--- src/rtl/nukv_value_set.sv ---
// SET write stage: issues one memory write command per SET request, packs the 64-bit value
// stream into 512-bit memory words, and forwards the request record once its data is written.
module nukv_value_set #(
  parameter int KEY_WIDTH    = 128,
  parameter int HEADER_WIDTH = 42,
  parameter int META_WIDTH   = 96,
  parameter int MEMORY_WIDTH = 512,
  localparam int W = KEY_WIDTH + HEADER_WIDTH + META_WIDTH
) (
  input  logic                    clk,
  input  logic                    rst,
  input  logic [W-1:0]            input_data,
  input  logic                    input_valid,
  output logic                    input_ready,
  input  logic [63:0]             value_data,
  input  logic                    value_valid,
  input  logic                    value_last,
  output logic                    value_ready,
  output logic [30:0]             wrcmd_addr,
  output logic [7:0]              wrcmd_len,
  output logic                    wrcmd_valid,
  input  logic                    wrcmd_ready,
  output logic [MEMORY_WIDTH-1:0] wrdata_data,
  output logic                    wrdata_valid,
  output logic                    wrdata_last,
  input  logic                    wrdata_ready,
  output logic [W-1:0]            output_data,
  output logic                    output_valid,
  output logic                    output_err,
  input  logic                    output_ready,
  output logic [1:0]              dbg_state
);

  // Handshakes: a transfer happens on a rising edge where valid and ready are both 1; a
  // valid never drops and its data never changes until that edge.
  typedef enum logic [1:0] {IDLE = 2'd0, CMD = 2'd1, PACK = 2'd2, DRAIN = 2'd3} state_e;

  state_e                  state_q, state_d;
  logic [W-1:0]            rec_q, rec_d, out_data_q, out_data_d;
  logic                    out_valid_q, out_valid_d, out_err_q, out_err_d;
  logic [30:0]             cmd_addr_q, cmd_addr_d;
  logic [7:0]              cmd_len_q, cmd_len_d;
  logic                    cmd_valid_q, cmd_valid_d;
  logic [MEMORY_WIDTH-1:0] wr_data_q, wr_data_d, buf_q, buf_d, lane_buf;
  logic                    wr_valid_q, wr_valid_d, wr_last_q, wr_last_d;
  logic [2:0]              idx_q, idx_d;
  logic [9:0]              remaining_q, remaining_d;
  logic [7:0]              words_left_q, words_left_d;
  logic                    err_q, err_d, long_q, long_d;
  logic                    value_done_q, value_done_d, fin_q, fin_d;
  logic                    beat_final, done_now, fwd, fwd_err;
  logic [10:0]             len_sum;

  logic [1:0]  in_op;
  logic [9:0]  in_len;
  logic [30:0] in_addr;
  logic        slot_free, word_free, wr_fire;

  assign in_op     = input_data[W-8 +: 2];
  assign in_len    = input_data[KEY_WIDTH+31 +: 10];
  assign in_addr   = input_data[KEY_WIDTH +: 31];
  assign slot_free = !out_valid_q || output_ready;
  assign word_free = !wr_valid_q || wrdata_ready;
  assign wr_fire   = wr_valid_q && wrdata_ready;

  always_comb begin
    state_d      = state_q;
    rec_d        = rec_q;
    out_data_d   = out_data_q;
    out_valid_d  = out_valid_q && !output_ready;
    out_err_d    = out_err_q;
    cmd_addr_d   = cmd_addr_q;
    cmd_len_d    = cmd_len_q;
    cmd_valid_d  = cmd_valid_q;
    wr_data_d    = wr_data_q;
    wr_valid_d   = wr_valid_q && !wrdata_ready;
    wr_last_d    = wr_last_q && !wrdata_ready;
    buf_d        = buf_q;
    idx_d        = idx_q;
    remaining_d  = remaining_q;
    words_left_d = words_left_q;
    err_d        = err_q;
    long_d       = long_q;
    value_done_d = value_done_q;
    fin_d        = fin_q;
    input_ready  = 1'b0;
    value_ready  = 1'b0;
    lane_buf     = buf_q;
    beat_final   = 1'b0;
    done_now     = 1'b0;
    fwd          = 1'b0;
    fwd_err      = 1'b0;
    len_sum      = {1'b0, in_len} + 11'd7;

    case (state_q)
      IDLE: begin
        if (input_valid && slot_free && !rst) begin
          input_ready = 1'b1;
          rec_d       = input_data;
          if (in_op == 2'b01 && in_len != 10'd0) begin
            cmd_addr_d   = in_addr;
            cmd_len_d    = len_sum[10:3];
            cmd_valid_d  = 1'b1;
            remaining_d  = in_len;
            words_left_d = len_sum[10:3];
            idx_d        = 3'd0;
            buf_d        = '0;
            err_d        = 1'b0;
            long_d       = 1'b0;
            value_done_d = 1'b0;
            fin_d        = 1'b0;
            state_d      = CMD;
          end else begin
            out_data_d  = input_data;
            out_valid_d = 1'b1;
            out_err_d   = 1'b0;
          end
        end
      end
      CMD: begin
        if (wrcmd_ready) begin
          cmd_valid_d = 1'b0;
          state_d     = PACK;
        end
      end
      PACK: begin
        if (!fin_q && word_free && !rst) begin
          if (!value_done_q) begin
            value_ready = 1'b1;
            if (value_valid) begin
              beat_final = (remaining_q == 10'd1) || value_last;
              lane_buf[{idx_q, 6'b0} +: 64] = value_data;
              buf_d       = lane_buf;
              idx_d       = idx_q + 3'd1;
              remaining_d = remaining_q - 10'd1;
              if (idx_q == 3'd7 || beat_final) begin
                wr_data_d    = lane_buf;
                wr_valid_d   = 1'b1;
                wr_last_d    = (words_left_q == 8'd1);
                words_left_d = words_left_q - 8'd1;
                buf_d        = '0;
                idx_d        = 3'd0;
              end
              if (beat_final) begin
                value_done_d = 1'b1;
                if (!value_last) begin
                  long_d = 1'b1;
                  err_d  = 1'b1;
                end else if (remaining_q != 10'd1) begin
                  err_d = 1'b1;
                end
              end
            end
          end else if (words_left_q != 8'd0) begin
            // Value ended early: fill the rest of the command with zero words.
            wr_data_d    = '0;
            wr_valid_d   = 1'b1;
            wr_last_d    = (words_left_q == 8'd1);
            words_left_d = words_left_q - 8'd1;
          end
        end
        done_now = fin_q || (wr_fire && wr_last_q);
        if (done_now) begin
          if (long_q) begin
            state_d = DRAIN;
            fin_d   = 1'b0;
          end else if (slot_free) begin
            fwd     = 1'b1;
            fwd_err = err_q;
            state_d = IDLE;
            fin_d   = 1'b0;
          end else begin
            fin_d = 1'b1;
          end
        end
      end
      DRAIN: begin
        if (!fin_q && !rst) begin
          value_ready = 1'b1;
          done_now    = value_valid && value_last;
        end
        if (fin_q || done_now) begin
          if (slot_free) begin
            fwd     = 1'b1;
            fwd_err = 1'b1;
            state_d = IDLE;
            fin_d   = 1'b0;
          end else begin
            fin_d = 1'b1;
          end
        end
      end
      default: state_d = IDLE;
    endcase

    if (fwd) begin
      out_data_d  = rec_q;
      out_valid_d = 1'b1;
      out_err_d   = fwd_err;
    end
  end

  always_ff @(posedge clk) begin
    if (rst) begin
      state_q      <= IDLE;
      out_valid_q  <= 1'b0;
      out_err_q    <= 1'b0;
      cmd_valid_q  <= 1'b0;
      wr_valid_q   <= 1'b0;
      wr_last_q    <= 1'b0;
      idx_q        <= 3'd0;
      remaining_q  <= 10'd0;
      words_left_q <= 8'd0;
      err_q        <= 1'b0;
      long_q       <= 1'b0;
      value_done_q <= 1'b0;
      fin_q        <= 1'b0;
    end else begin
      state_q      <= state_d;
      out_valid_q  <= out_valid_d;
      out_err_q    <= out_err_d;
      cmd_valid_q  <= cmd_valid_d;
      wr_valid_q   <= wr_valid_d;
      wr_last_q    <= wr_last_d;
      idx_q        <= idx_d;
      remaining_q  <= remaining_d;
      words_left_q <= words_left_d;
      err_q        <= err_d;
      long_q       <= long_d;
      value_done_q <= value_done_d;
      fin_q        <= fin_d;
    end
  end

  always_ff @(posedge clk) begin
    rec_q      <= rec_d;
    out_data_q <= out_data_d;
    cmd_addr_q <= cmd_addr_d;
    cmd_len_q  <= cmd_len_d;
    wr_data_q  <= wr_data_d;
    buf_q      <= buf_d;
  end

  assign wrcmd_addr   = cmd_addr_q;
  assign wrcmd_len    = cmd_len_q;
  assign wrcmd_valid  = cmd_valid_q;
  assign wrdata_data  = wr_data_q;
  assign wrdata_valid = wr_valid_q;
  assign wrdata_last  = wr_last_q;
  assign output_data  = out_data_q;
  assign output_valid = out_valid_q;
  assign output_err   = out_err_q;
  assign dbg_state    = state_q;

endmodule

--- config.mk ---
export PLATFORM = asap7
export DESIGN_NAME = nukv_value_set
export DESIGN_NICKNAME = d
export VERILOG_FILES = /design/src/rtl/nukv_value_set.sv
export SDC_FILE = /design/constraint.sdc
export NUM_CORES = 2
export LEC_CHECK = 0
export BUFFER_PORTS_ARGS = -buffer_cell BUFx2_ASAP7_75t_R
export CORE_ASPECT_RATIO = 1.2
export CORE_UTILIZATION = 58
export CORNER = TC
export CTS_CLUSTER_DIAMETER = 8
export DETAILED_ROUTE_END_ITERATION = 12
export PLACE_DENSITY_LB_ADDON = 0.25
export SETUP_SLACK_MARGIN = 5.0
export SLEW_MARGIN = 20
export SYNTH_ARGS = -nofsm -noshare
export SYNTH_HDL_FRONTEND = slang
export SYNTH_SLANG_ARGS = --single-unit
--- constraint.sdc ---
# times in ps, capacitances in fF
create_clock -name clk -period 530 [get_ports clk]
set_clock_uncertainty 10 [all_clocks]
set_input_delay 106 -clock clk [delete_from_list [all_inputs] [get_ports clk]]
set_output_delay 106 -clock clk [all_outputs]
set_load 0.5 [all_outputs]
--- asap7_excerpts/config.mk ---
# Excerpt of asap7/config.mk
# The design's config.mk overrides what is set with ?=.
export DONT_USE_CELLS          = *x1p*_ASAP7* *xp*_ASAP7*
export DONT_USE_CELLS          += SDF* ICG*
export MIN_ROUTING_LAYER       ?= M2
export MIN_CLK_ROUTING_LAYER   ?= M4
export MAX_ROUTING_LAYER       ?= M7
--- asap7_excerpts/tech.lef ---
# Excerpt of asap7/lef/asap7_tech_1x_201209.lef
LAYER M1
  TYPE ROUTING ;
  DIRECTION VERTICAL ;
  PITCH 0.036 ;
  WIDTH 0.018 ;
END M1
LAYER M2
  TYPE ROUTING ;
  DIRECTION HORIZONTAL ;
  WIDTH 0.018 ;
  PITCH 0.045 0.036 ;
END M2
LAYER M3
  TYPE ROUTING ;
  DIRECTION VERTICAL ;
  PITCH 0.036 ;
  WIDTH 0.018 ;
END M3
LAYER M4
  TYPE ROUTING ;
  DIRECTION HORIZONTAL ;
  PITCH 0.048 ;
  WIDTH 0.024 ;
END M4
LAYER M5
  TYPE ROUTING ;
  DIRECTION VERTICAL ;
  PITCH 0.048 ;
  WIDTH 0.024 ;
END M5
LAYER M6
  TYPE ROUTING ;
  DIRECTION HORIZONTAL ;
  PITCH 0.064 ;
  WIDTH 0.032 ;
END M6
LAYER M7
  TYPE ROUTING ;
  DIRECTION VERTICAL ;
  PITCH 0.064 ;
  WIDTH 0.032 ;
  TYPE ROUTING ;
  DIRECTION VERTICAL ;
END M7
# Excerpt of asap7/lef/asap7sc7p5t_28_R_1x_220121a.lef
SITE asap7sc7p5t
  CLASS CORE ;
  SIZE 0.054 BY 0.270 ;
END asap7sc7p5t
--- asap7_excerpts/setRC.tcl ---
# Excerpt of asap7/setRC.tcl
# kohm/um and fF/um, for estimates until the routed wires are extracted.
set_layer_rc -layer M2 -resistance 4.62311E-02 -capacitance 1.84542E-01
set_layer_rc -layer M3 -resistance 3.63251E-02 -capacitance 1.53955E-01
set_layer_rc -layer M4 -resistance 2.03083E-02 -capacitance 1.89434E-01
set_layer_rc -layer M5 -resistance 1.93005E-02 -capacitance 1.71593E-01
set_layer_rc -layer M6 -resistance 1.18619E-02 -capacitance 1.76146E-01
set_layer_rc -layer M7 -resistance 1.25311E-02 -capacitance 1.47030E-01
set_wire_rc -signal -resistance 3.23151E-02 -capacitance 1.73323E-01
set_wire_rc -clock -resistance 5.13971E-02 -capacitance 1.44549E-01
--- asap7_excerpts/cells.lib ---
/* Parts of the Liberty data used for synthesis and timing (excerpt, values as in the source). It
   holds, for a selection of cell families, the type with the most instances after synthesis. It
   also covers part of the worst setup path after layout. Delay tables are given for some arcs of
   that path. Of an arc's conditions, only those that set its delay on the path are kept. The other
   tables are samples, cut to their first index points. All files have the units and conditions of
   the first. Other cells, attributes and tables are omitted. */
/* asap7/lib/NLDM/asap7sc7p5t_AO_RVT_TT_nldm_211120.lib.gz */
library (asap7sc7p5t_AO_RVT_TT_nldm_211120) {
  delay_model : table_lookup;
  capacitive_load_unit (1,ff);
  leakage_power_unit : "1pW";
  time_unit : "1ps";
  voltage_unit : "1V";
  nom_temperature : 25;
  nom_voltage : 0.7;
  operating_conditions (PVT_0P7V_25C) {
    process : 1;
    temperature : 25;
    voltage : 0.7;
  }
  lu_table_template (delay_template_7x7_x1) {
    variable_1 : input_net_transition;
    variable_2 : total_output_net_capacitance;
  }
  power_lut_template (power_template_7x7_x1) {
    variable_1 : input_transition_time;
    variable_2 : total_output_net_capacitance;
  }
  cell (AO32x1_ASAP7_75t_R) {
    area : 0.11664;
    leakage_power () {
      value : 118.948;
    }
    pin (Y) {
      direction : output;
      function : "(A1 * A2 * A3) + (B1 * B2)";
      timing () {
        related_pin : "A2";
        timing_sense : positive_unate;
        timing_type : combinational;
        when : "(A1 * A3 * !B1 * !B2)";
        cell_rise (delay_template_7x7_x1) {
          index_1 ("5, 10, 20, 40, 80, 160, 320");
          index_2 ("0.72, 1.44, 2.88, 5.76, 11.52, 23.04, 46.08");
          values ( \
            "22.512, 26.1562, 32.5211, 44.27, 67.1418, 112.6, 203.362", \
            "23.713, 27.3571, 33.7223, 45.477, 68.3534, 113.814, 204.574", \
            "26.1018, 29.7335, 36.0785, 47.8393, 70.7168, 116.185, 206.939", \
            "30.2258, 33.9141, 40.3305, 52.1396, 75.0312, 120.497, 211.27", \
            "36.3085, 40.0639, 46.5618, 58.4579, 81.4948, 127.006, 217.786", \
            "44.3748, 48.299, 54.9172, 66.846, 89.943, 135.738, 226.491", \
            "54.3291, 58.7108, 65.5459, 77.6796, 100.672, 146.279, 237.291" \
          );
        }
      }
      internal_power () {
        related_pin : "B2";
        when : "(!A1 * !A2 * !A3 * B1)";
        rise_power (power_template_7x7_x1) {
          index_1 ("5, 10, 20");
          index_2 ("0.72, 1.44, 2.88");
          values ( \
            "0.102733, 0.106459, 0.110298", \
            "0.100209, 0.103892, 0.107828", \
            "0.0963359, 0.0990869, 0.101996" \
          );
        }
      }
    }
    pin (A1) {
      direction : input;
      capacitance : 0.502399;
      rise_capacitance : 0.498511;
      fall_capacitance : 0.502399;
    }
    pin (A2) {
      direction : input;
      capacitance : 0.416872;
      rise_capacitance : 0.416872;
      fall_capacitance : 0.413182;
    }
    pin (A3) {
      direction : input;
      capacitance : 0.465327;
      rise_capacitance : 0.465327;
      fall_capacitance : 0.461051;
    }
    pin (B1) {
      direction : input;
      capacitance : 0.443051;
      rise_capacitance : 0.443051;
      fall_capacitance : 0.443037;
    }
    pin (B2) {
      direction : input;
      capacitance : 0.401133;
      rise_capacitance : 0.401133;
      fall_capacitance : 0.395474;
    }
  }
}
/* asap7/lib/NLDM/asap7sc7p5t_INVBUF_RVT_TT_nldm_220122.lib.gz */
library (asap7sc7p5t_INVBUF_RVT_TT_nldm_211120) {
  lu_table_template (delay_template_7x7_x1) {
    variable_1 : input_net_transition;
    variable_2 : total_output_net_capacitance;
  }
  cell (INVx1_ASAP7_75t_R) {
    area : 0.04374;
    leakage_power () {
      value : 51.1588;
    }
    pin (Y) {
      direction : output;
      function : "!A";
    }
    pin (A) {
      direction : input;
      capacitance : 0.619928;
      rise_capacitance : 0.619928;
      fall_capacitance : 0.619647;
    }
  }
  cell (INVx2_ASAP7_75t_R) {
    area : 0.05832;
    pin (Y) {
      direction : output;
      function : "!A";
      timing () {
        related_pin : "A";
        timing_sense : negative_unate;
        timing_type : combinational;
        cell_rise (delay_template_7x7_x1) {
          index_1 ("5, 10, 20, 40, 80, 160, 320");
          index_2 ("1.44, 2.88, 5.76, 11.52, 23.04, 46.08, 92.16");
          values ( \
            "6.49347, 9.41474, 15.2047, 26.5584, 49.3146, 94.8683, 185.85", \
            "8.27935, 11.1874, 16.9408, 28.3718, 51.0889, 96.5722, 187.521", \
            "11.0707, 14.8192, 20.7805, 32.1129, 54.7735, 100.292, 191.147", \
            "14.8689, 20.0835, 27.8112, 39.6002, 62.1793, 107.58, 198.812", \
            "20.0249, 27.2426, 38.1003, 53.869, 77.4781, 122.866, 213.88", \
            "27.0267, 36.9854, 52.263, 74.0819, 105.708, 153.744, 243.782", \
            "36.7686, 50.5268, 71.2707, 101.886, 145.512, 209.626, 305.512" \
          );
        }
      }
    }
    pin (A) {
      direction : input;
      capacitance : 1.19281;
      rise_capacitance : 1.19281;
      fall_capacitance : 1.19161;
    }
  }
}
/* asap7/lib/NLDM/asap7sc7p5t_SEQ_RVT_TT_nldm_220123.lib */
library (asap7sc7p5t_SEQ_RVT_TT_nldm_220123) {
  lu_table_template (delay_template_7x7) {
    variable_1 : input_net_transition;
    variable_2 : total_output_net_capacitance;
  }
  power_lut_template (passive_power_template_7x1) {
    variable_1 : input_transition_time;
  }
  cell (DFFHQNx1_ASAP7_75t_R) {
    area : 0.2916;
    leakage_power () {
      value : 229.737;
    }
    pin (QN) {
      direction : output;
      function : "IQN";
    }
    pin (CLK) {
      direction : input;
      capacitance : 0.474736;
      rise_capacitance : 0.474467;
      fall_capacitance : 0.474736;
      internal_power () {
        when : "(!D * !QN)";
        fall_power (passive_power_template_7x1) {
          index_1 ("5, 10");
          values ( \
            "0.573837, 0.570405" \
          );
        }
      }
    }
    pin (D) {
      direction : input;
      capacitance : 0.558822;
      rise_capacitance : 0.558822;
      fall_capacitance : 0.555706;
    }
    ff (IQN,IQNN) {
      clocked_on : "CLK";
      next_state : "!D";
    }
  }
  cell (DFFHQNx2_ASAP7_75t_R) {
    area : 0.30618;
    pin (QN) {
      direction : output;
      function : "IQN";
      timing () {
        related_pin : "CLK";
        timing_sense : non_unate;
        timing_type : rising_edge;
        cell_fall (delay_template_7x7) {
          index_1 ("5, 10, 20, 40, 80, 160, 320");
          index_2 ("1.44, 2.88, 5.76, 11.52, 23.04, 46.08, 92.16");
          values ( \
            "56.9558, 62.9899, 72.3888, 86.116, 108.148, 147.468, 223.07", \
            "58.7106, 64.7409, 74.138, 87.8668, 109.908, 149.25, 224.819", \
            "62.0202, 68.0518, 77.445, 91.1746, 113.219, 152.559, 228.128", \
            "67.6857, 73.7106, 83.1076, 96.8401, 118.874, 158.205, 233.794", \
            "75.4957, 81.5261, 90.9239, 104.661, 126.75, 166.058, 241.624", \
            "85.8979, 91.923, 101.313, 115.049, 137.086, 176.45, 252.002", \
            "99.8237, 105.834, 115.222, 128.96, 151.034, 190.395, 266.077" \
          );
        }
      }
    }
    pin (CLK) {
      direction : input;
      capacitance : 0.474859;
      rise_capacitance : 0.474859;
      fall_capacitance : 0.474516;
    }
    pin (D) {
      direction : input;
      capacitance : 0.559029;
      rise_capacitance : 0.559029;
      fall_capacitance : 0.555874;
    }
    ff (IQN,IQNN) {
      clocked_on : "CLK";
      next_state : "!D";
    }
  }
}
Word-level counts from Yosys, hierarchy flattened --
Index checks and enable logic that the tools add are counted.
Storage, ports and cells: register bits after elaboration 1627, input bits 338
Operators by class: $add $sub $neg 5, shift operators 2, eq/ne operators 24, mux-type cells 111, reductions and logical operators 46
Operators with widths (number):
- 512-bit 2-to-1 mux | 10
- 266-bit 2-to-1 mux | 4
- 512-bit case mux with 2 select lines | 1
- 512-bit bitwise mux | 1
- 64-bit by 11-bit variable shift with 512-bit output, first input constant | 1
- 64-bit by 11-bit indexed part select with 512-bit output | 1
- 1-bit 2-to-1 mux | 58
- 8-bit 2-to-1 mux | 7
- 10-bit 2-to-1 mux | 5
- 2-bit inequality test, second input constant | 11
- 10-bit case mux with 2 select lines | 1
- 3-bit 2-to-1 mux | 6
- 8-bit case mux with 2 select lines | 1
- 8-bit AND reduction | 2
- 5-bit AND reduction | 3
- 2-bit 2-to-1 mux | 7
- 1-bit case mux with 2 select lines | 7
- 1-bit logical AND | 12
- 3-bit inequality test, second input constant | 4
- 2-bit nonzero test | 6
- 10-bit by 3-bit adder with 11-bit output, second input constant | 1
- 9-bit negation with 11-bit output | 1
- 10-bit by 1-bit == test with 1-bit output, second input constant | 1
- 10-bit by 1-bit inequality test with 1-bit output, second input constant | 1
- other kinds (22) | 36

Depth between registers and ports, before layout --
word-level depth 9, mapped depth 12, gate-level depth less buffers 7

Worst setup path after synthesis --
Ideal clock, no wire load.
kind in2reg, from in input_data[159], to reg buf_q[461], path buffers 4, stages 10, slack 111.7 ps, arrival time 387.7 ps, setup time 20.6 ps, cells stage by stage OR3x1 OR5x1 AND3x1 BUFx3 OA21x2 BUFx3 AND2x2 BUFx4f BUFx4f NOR2x1
On the way: cells in the longest elaborated chain, start to end 4
Ends and longest elaborated chain:
- start: declaration | RTL line 12 | input logic [W-1:0] input_data,
- 10-bit nonzero test | RTL line 100 | if (in_op == 2'b01 && in_len != 10'd0) begin
- 1-bit logical AND | RTL line 100
- 2-bit inequality test (no line)
- 6-bit AND reduction (no line)
- end signal: assignment | RTL line 241 | buf_q <= buf_d;
- end: declaration | RTL line 44 | logic [MEMORY_WIDTH-1:0] wr_data_q, wr_data_d, buf_q, buf_d, lane_buf;
Every way passes these cells. A chain may end at the register's enable or synchronous reset.

Worst setup path in the final report --
from reg state_q[1] (netlist: dbg_state[1]), to reg wr_data_q[217] (netlist: wrdata_data[217])
On the way: cells in the longest elaborated chain, start to end 2
Ends and longest elaborated chain:
- start: declaration | RTL line 38 | state_e state_q, state_d;
- start signal: assignment | RTL line 219 | state_q <= state_d;
- 2-bit == test | RTL line 95 | case (state_q)
- 5-bit AND reduction (no line)
- end signal: assignment | RTL line 240 | wr_data_q <= wr_data_d;
- end: declaration | RTL line 44
Every way passes these cells.

Use of the excerpt's cells after synthesis --
Cells by type:
- DFFHQNx1 | number 1627, total area 474.433 µm²
- INVx1 | number 1561, total area 68.278 µm²
- AO32x1 | number 972, total area 113.374 µm²
- INVx2 | number 2, total area 0.117 µm²
- types not in the excerpt (31) | number 3445, total area 316.284 µm²
- total | number 7607, total area 972.486 µm²

Cell delays on the worst setup path of the routed design --
Loads are pin plus wire capacitance. Wire resistance can move a delay away from a plain table lookup.
Launch: kind reg2reg, clock arrival at the launching flip-flop 101.5 ps
Arc by arc:
- DFFHQNx2 | timing arc CLK->QN, edge in and out rise->fall, input wire delay 0.0 ps, input transition 18.1 ps, load 9.19 fF, cell delay 84.0 ps, output arrival 185.6 ps
- INVx2 | timing arc A->Y, edge in and out fall->rise, input wire delay 2.2 ps, input transition 56.2 ps, load 7.09 fF, cell delay 34.6 ps, output arrival 222.4 ps
- AND5x1 | timing arc B->Y, edge in and out rise->rise, input wire delay 0.7 ps, input transition 44.4 ps, load 1.75 fF, cell delay 49.4 ps, output arrival 272.4 ps
- OA221x2 | timing arc C->Y, edge in and out rise->rise, input wire delay 0.1 ps, input transition 25.3 ps, load 2.48 fF, cell delay 29.2 ps, output arrival 301.7 ps
- BUFx10 | timing arc A->Y, edge in and out rise->rise, input wire delay 0.2 ps, input transition 17.1 ps, load 54.26 fF, cell delay 33.9 ps, output arrival 335.8 ps
- BUFx24 | timing arc A->Y, edge in and out rise->rise, input wire delay 23.4 ps, input transition 92.9 ps, load 27.62 fF, cell delay 46.1 ps, output arrival 405.2 ps
- BUFx24 | timing arc A->Y, edge in and out rise->rise, input wire delay 13.3 ps, input transition 49.4 ps, load 103.18 fF, cell delay 38.7 ps, output arrival 457.3 ps
- AO32x1 | timing arc A2->Y, edge in and out rise->rise, input wire delay 73.3 ps, input transition 230.4 ps, load 0.74 fF, cell delay 48.8 ps, output arrival 579.4 ps
At the end point: arrival time 579.5 ps, required time 599.9 ps, slack 20.4 ps

==> impl_metrics.json <==
{
  "die_x_microns": 39.4,
  "route.m3.wl_microns": 12300,
  "dpl-instance-area_sq_um": 1030,
  "grt_max_degree": 203,
  "cts_buffers": 93,
  "htree_num_levels": 3,
  "setup_viol": 0,
  "grt_pass1_wl_microns": 39000,
  "power.leakage_nw": 1050,
  "area_growth_pct": 12.8,
  "tns_ps": 0,
  "ir_worst_vdd_mv": 6.48,
  "drtIter0Drc": 2748,
  "seq_power_share": 0.482,
  "async_flop_share": 0,
  "syn_inst": 7607,
  "placement.setup.worst_slack_ps": 34.3,
  "routedWlPerCell_microns": 3.09,
  "maxCapViolCount": 0,
  "p_sw_mw": 3.14,
  "yosysTopAreaCellShare": 0.488,
  "cts_buffer_depth": 3,
  "yosys.cell_types.count": 35,
  "worstSetupPathType": "reg -> reg",
  "clk_latency_ps": 102,
  "layout_min_cycle_time_ps": 510,
  "grt_pass1_vias": 64300,
  "required_ps": 600,
  "max_freq_mhz": 1960,
  "die_area_sq_um": 1850,
  "hpwl_microns": 18400,
  "reg2reg_slack_ps": 20,
  "outcome": "completed",
  "synth_area_leaders": "DFFHQNx1, AO32x1, AO21x1, INVx1, BUFx2",
  "post-route-period-util": 0.961,
  "drc_errors": 0,
  "synthTopCellsByCount": "DFFHQNx1, INVx1, AO32x1, AO21x1, BUFx2",
  "io_pins": 1164,
  "critPathLaunchType": "register",
  "layout_setup_ws_ps": 20.4,
  "fillers": 8331,
  "core_area_sq_um": 1660,
  "grt-ovfl-total": 0,
  "final_antenna_net_count": 0,
  "seq_area_frac_synth": 0.488,
  "hold_class": "in -> reg",
  "root_buffer": "BUFx16f",
  "ys_warn_count": 1,
  "switching_share": 0.272,
  "gp_routability_congestion": 0.593,
  "holdWs_ps": 15.5,
  "relSlewSlack": 0.149,
  "p_comb_frac": 0.208,
  "wirelength_m2_microns": 8320,
  "final_area_sq_um": 1100,
  "first_pass_iters": 5,
  "p_int_mw": 8.39,
  "pwr-share-clk": 0.310,
  "m4_length_microns": 5340,
  "io_buffer_count": 1163,
  "power.density_nw_per_um2": 10500,
  "worst_pin_slew_ps": 272,
  "vias": 75200,
  "die_h_microns": 46.9,
  "track_usage": 0.167,
  "cp_max_fo": 164,
  "start_util": 0.585,
  "synth_top_area_cell": "DFFHQNx1",
  "synth_fp_nets": 7945,
  "via_per_inst": 8.57,
  "rsz0062_at_grt": "false",
  "layout-drive-gt1-share": 0.256,
  "ys_ff_latch": 1627,
  "fin_nets": 8621,
  "std_cell_rows": 165,
  "synth_most_common_cell": "DFFHQNx1",
  "syn_area_per_cell_sq_um": 0.128,
  "critical_path_arrival_ps": 579,
  "drt-total-wl_microns": 27100,
  "cts_tree": "done",
  "syn_area_sq_um": 972,
  "synth_flop_cell": "DFFHQNx1",
  "antenna_cells": 0,
  "hold_viol": 0,
  "clk_pin_slew_worst_paths_ps": 19,
  "cp-end-kind": "register",
  "report.final.slew_viol_count": 0,
  "cts_sinks": 1627
}
-- worst paths after layout --
kind,start,endpoint,cells past startpoint
worst max register to register,dbg_state[1],wrdata_data[217],7
worst max-delay path,dbg_state[1],wrdata_data[217],7
worst min register to register,output_data[249],output_data[249],1
worst min-delay path,input_data[192],rec_q[192],2
-- worst max-delay path, stage by stage, from the launching register on --
cell and delay [ps]:
DFFHQNx2 84, INVx2 35, AND5x1 49, OA221x2 29
BUFx10 34, BUFx24 46, BUFx24 39, AO32x1 49
-- cell usage in the layout, fill, tap and decap left out, drive strengths merged, types with 18 or more instances in the layout --
master | netlist | routed
BUF | 747 | 1456
AO21 | 850 | 850
INV | 1563 | 1582
AOI21 | 278 | 278
OR3 | 18 | 18
OA21 | 273 | 273
DFFHQN | 1627 | 1627
AO32 | 972 | 972
NAND2 | 273 | 273
AND2 | 50 | 50
AND4 | 136 | 136
OA211 | 277 | 277
NOR2 | 471 | 471
CKINVDC | 0 | 24
-- cell families (layout without fill, tap and decap cells) --
| logic type | after synthesis | count (layout) | share of synthesized area |
|---|---|---|---|
| AO/OA/AOI/OAI | 2668 | 2668 | 0.291 |
| buffers and inverters | 2310 | 3062 | 0.128 |
| flip-flops | 1627 | 1627 | 0.488 |
| AND/OR/NAND/NOR | 992 | 992 | 0.0919 |
| XOR/XNOR | 10 | 10 | 0.00165 |
-- layout make-up --
cell class              count  area (sq um)  area share
clock inverters            43          10.6     0.00965
flip-flops and latches   1627           475       0.433
repair buffers           1328           109      0.0990
well taps                 413          12.0      0.0110
inverters                1563          68.5      0.0625
clock buffers             128          48.6      0.0443
multi-input cells        3670           374       0.341
-- flip-flops by register name, indices dropped and copies added, names as in the netlist --
| name | flops |
|---|---|
| wrdata_data | 512 |
| output_data | 266 |
| err_q | 1 |
| value_done_q | 1 |
| wrdata_last | 1 |
| fin_q | 1 |
| idx_q | 3 |
| words_left_q | 8 |
| rec_q | 266 |
| output_err | 1 |
| output_valid | 1 |
| wrcmd_valid | 1 |
| long_q | 1 |
| wrcmd_len | 8 |
| buf_q | 512 |
| wrcmd_addr | 31 |
| wrdata_valid | 1 |
| dbg_state | 2 |
| remaining_q | 10 |
-- per-stage QoR --
stage	std cells	power, mW	util
finish	8772	11.5	0.660
global route	8772	11.8	0.660
CTS	8760	11.5	0.657
detailed placement	8584	8.06	0.621
global placement	8583	8.02	0.621
floorplan	7607	7.21	-
-- power by group through the flow --
stage	clock network, mW	registers [mW]	logic, mW
2_1_floorplan	0	5.63	1.58
3_3_place_gp	0	5.67	2.34
3_5_place_dp	0	5.69	2.37
4_1_cts	3.56	5.56	2.38
5_1_grt	3.66	5.59	2.51
6_report	3.57	5.56	2.40
-- metal layers --
| metal | share of wire | global-route usage | vias to the layer above |
|---|---|---|---|
| M2 | 0.31 | 0.372 | 39800 |
| M1 | - | - | 27200 |
| M4 | 0.20 | 0.0918 | 939 |
| M7 | 0.00030 | 0.000507 | - |
| M6 | 0.00037 | 0.0000334 | 2 |
| M5 | 0.039 | 0.0420 | 20 |
| M3 | 0.46 | 0.319 | 7172 |
-- what timing repair did --
item	in CTS	in global routing
gates resized for setup	0	1
hold buffers	5	0
setup endpoints to repair	0	5
hold endpoints to repair	6	0
setup buffers	0	0
No activity file was read; power rests on OpenSTA's default activity.
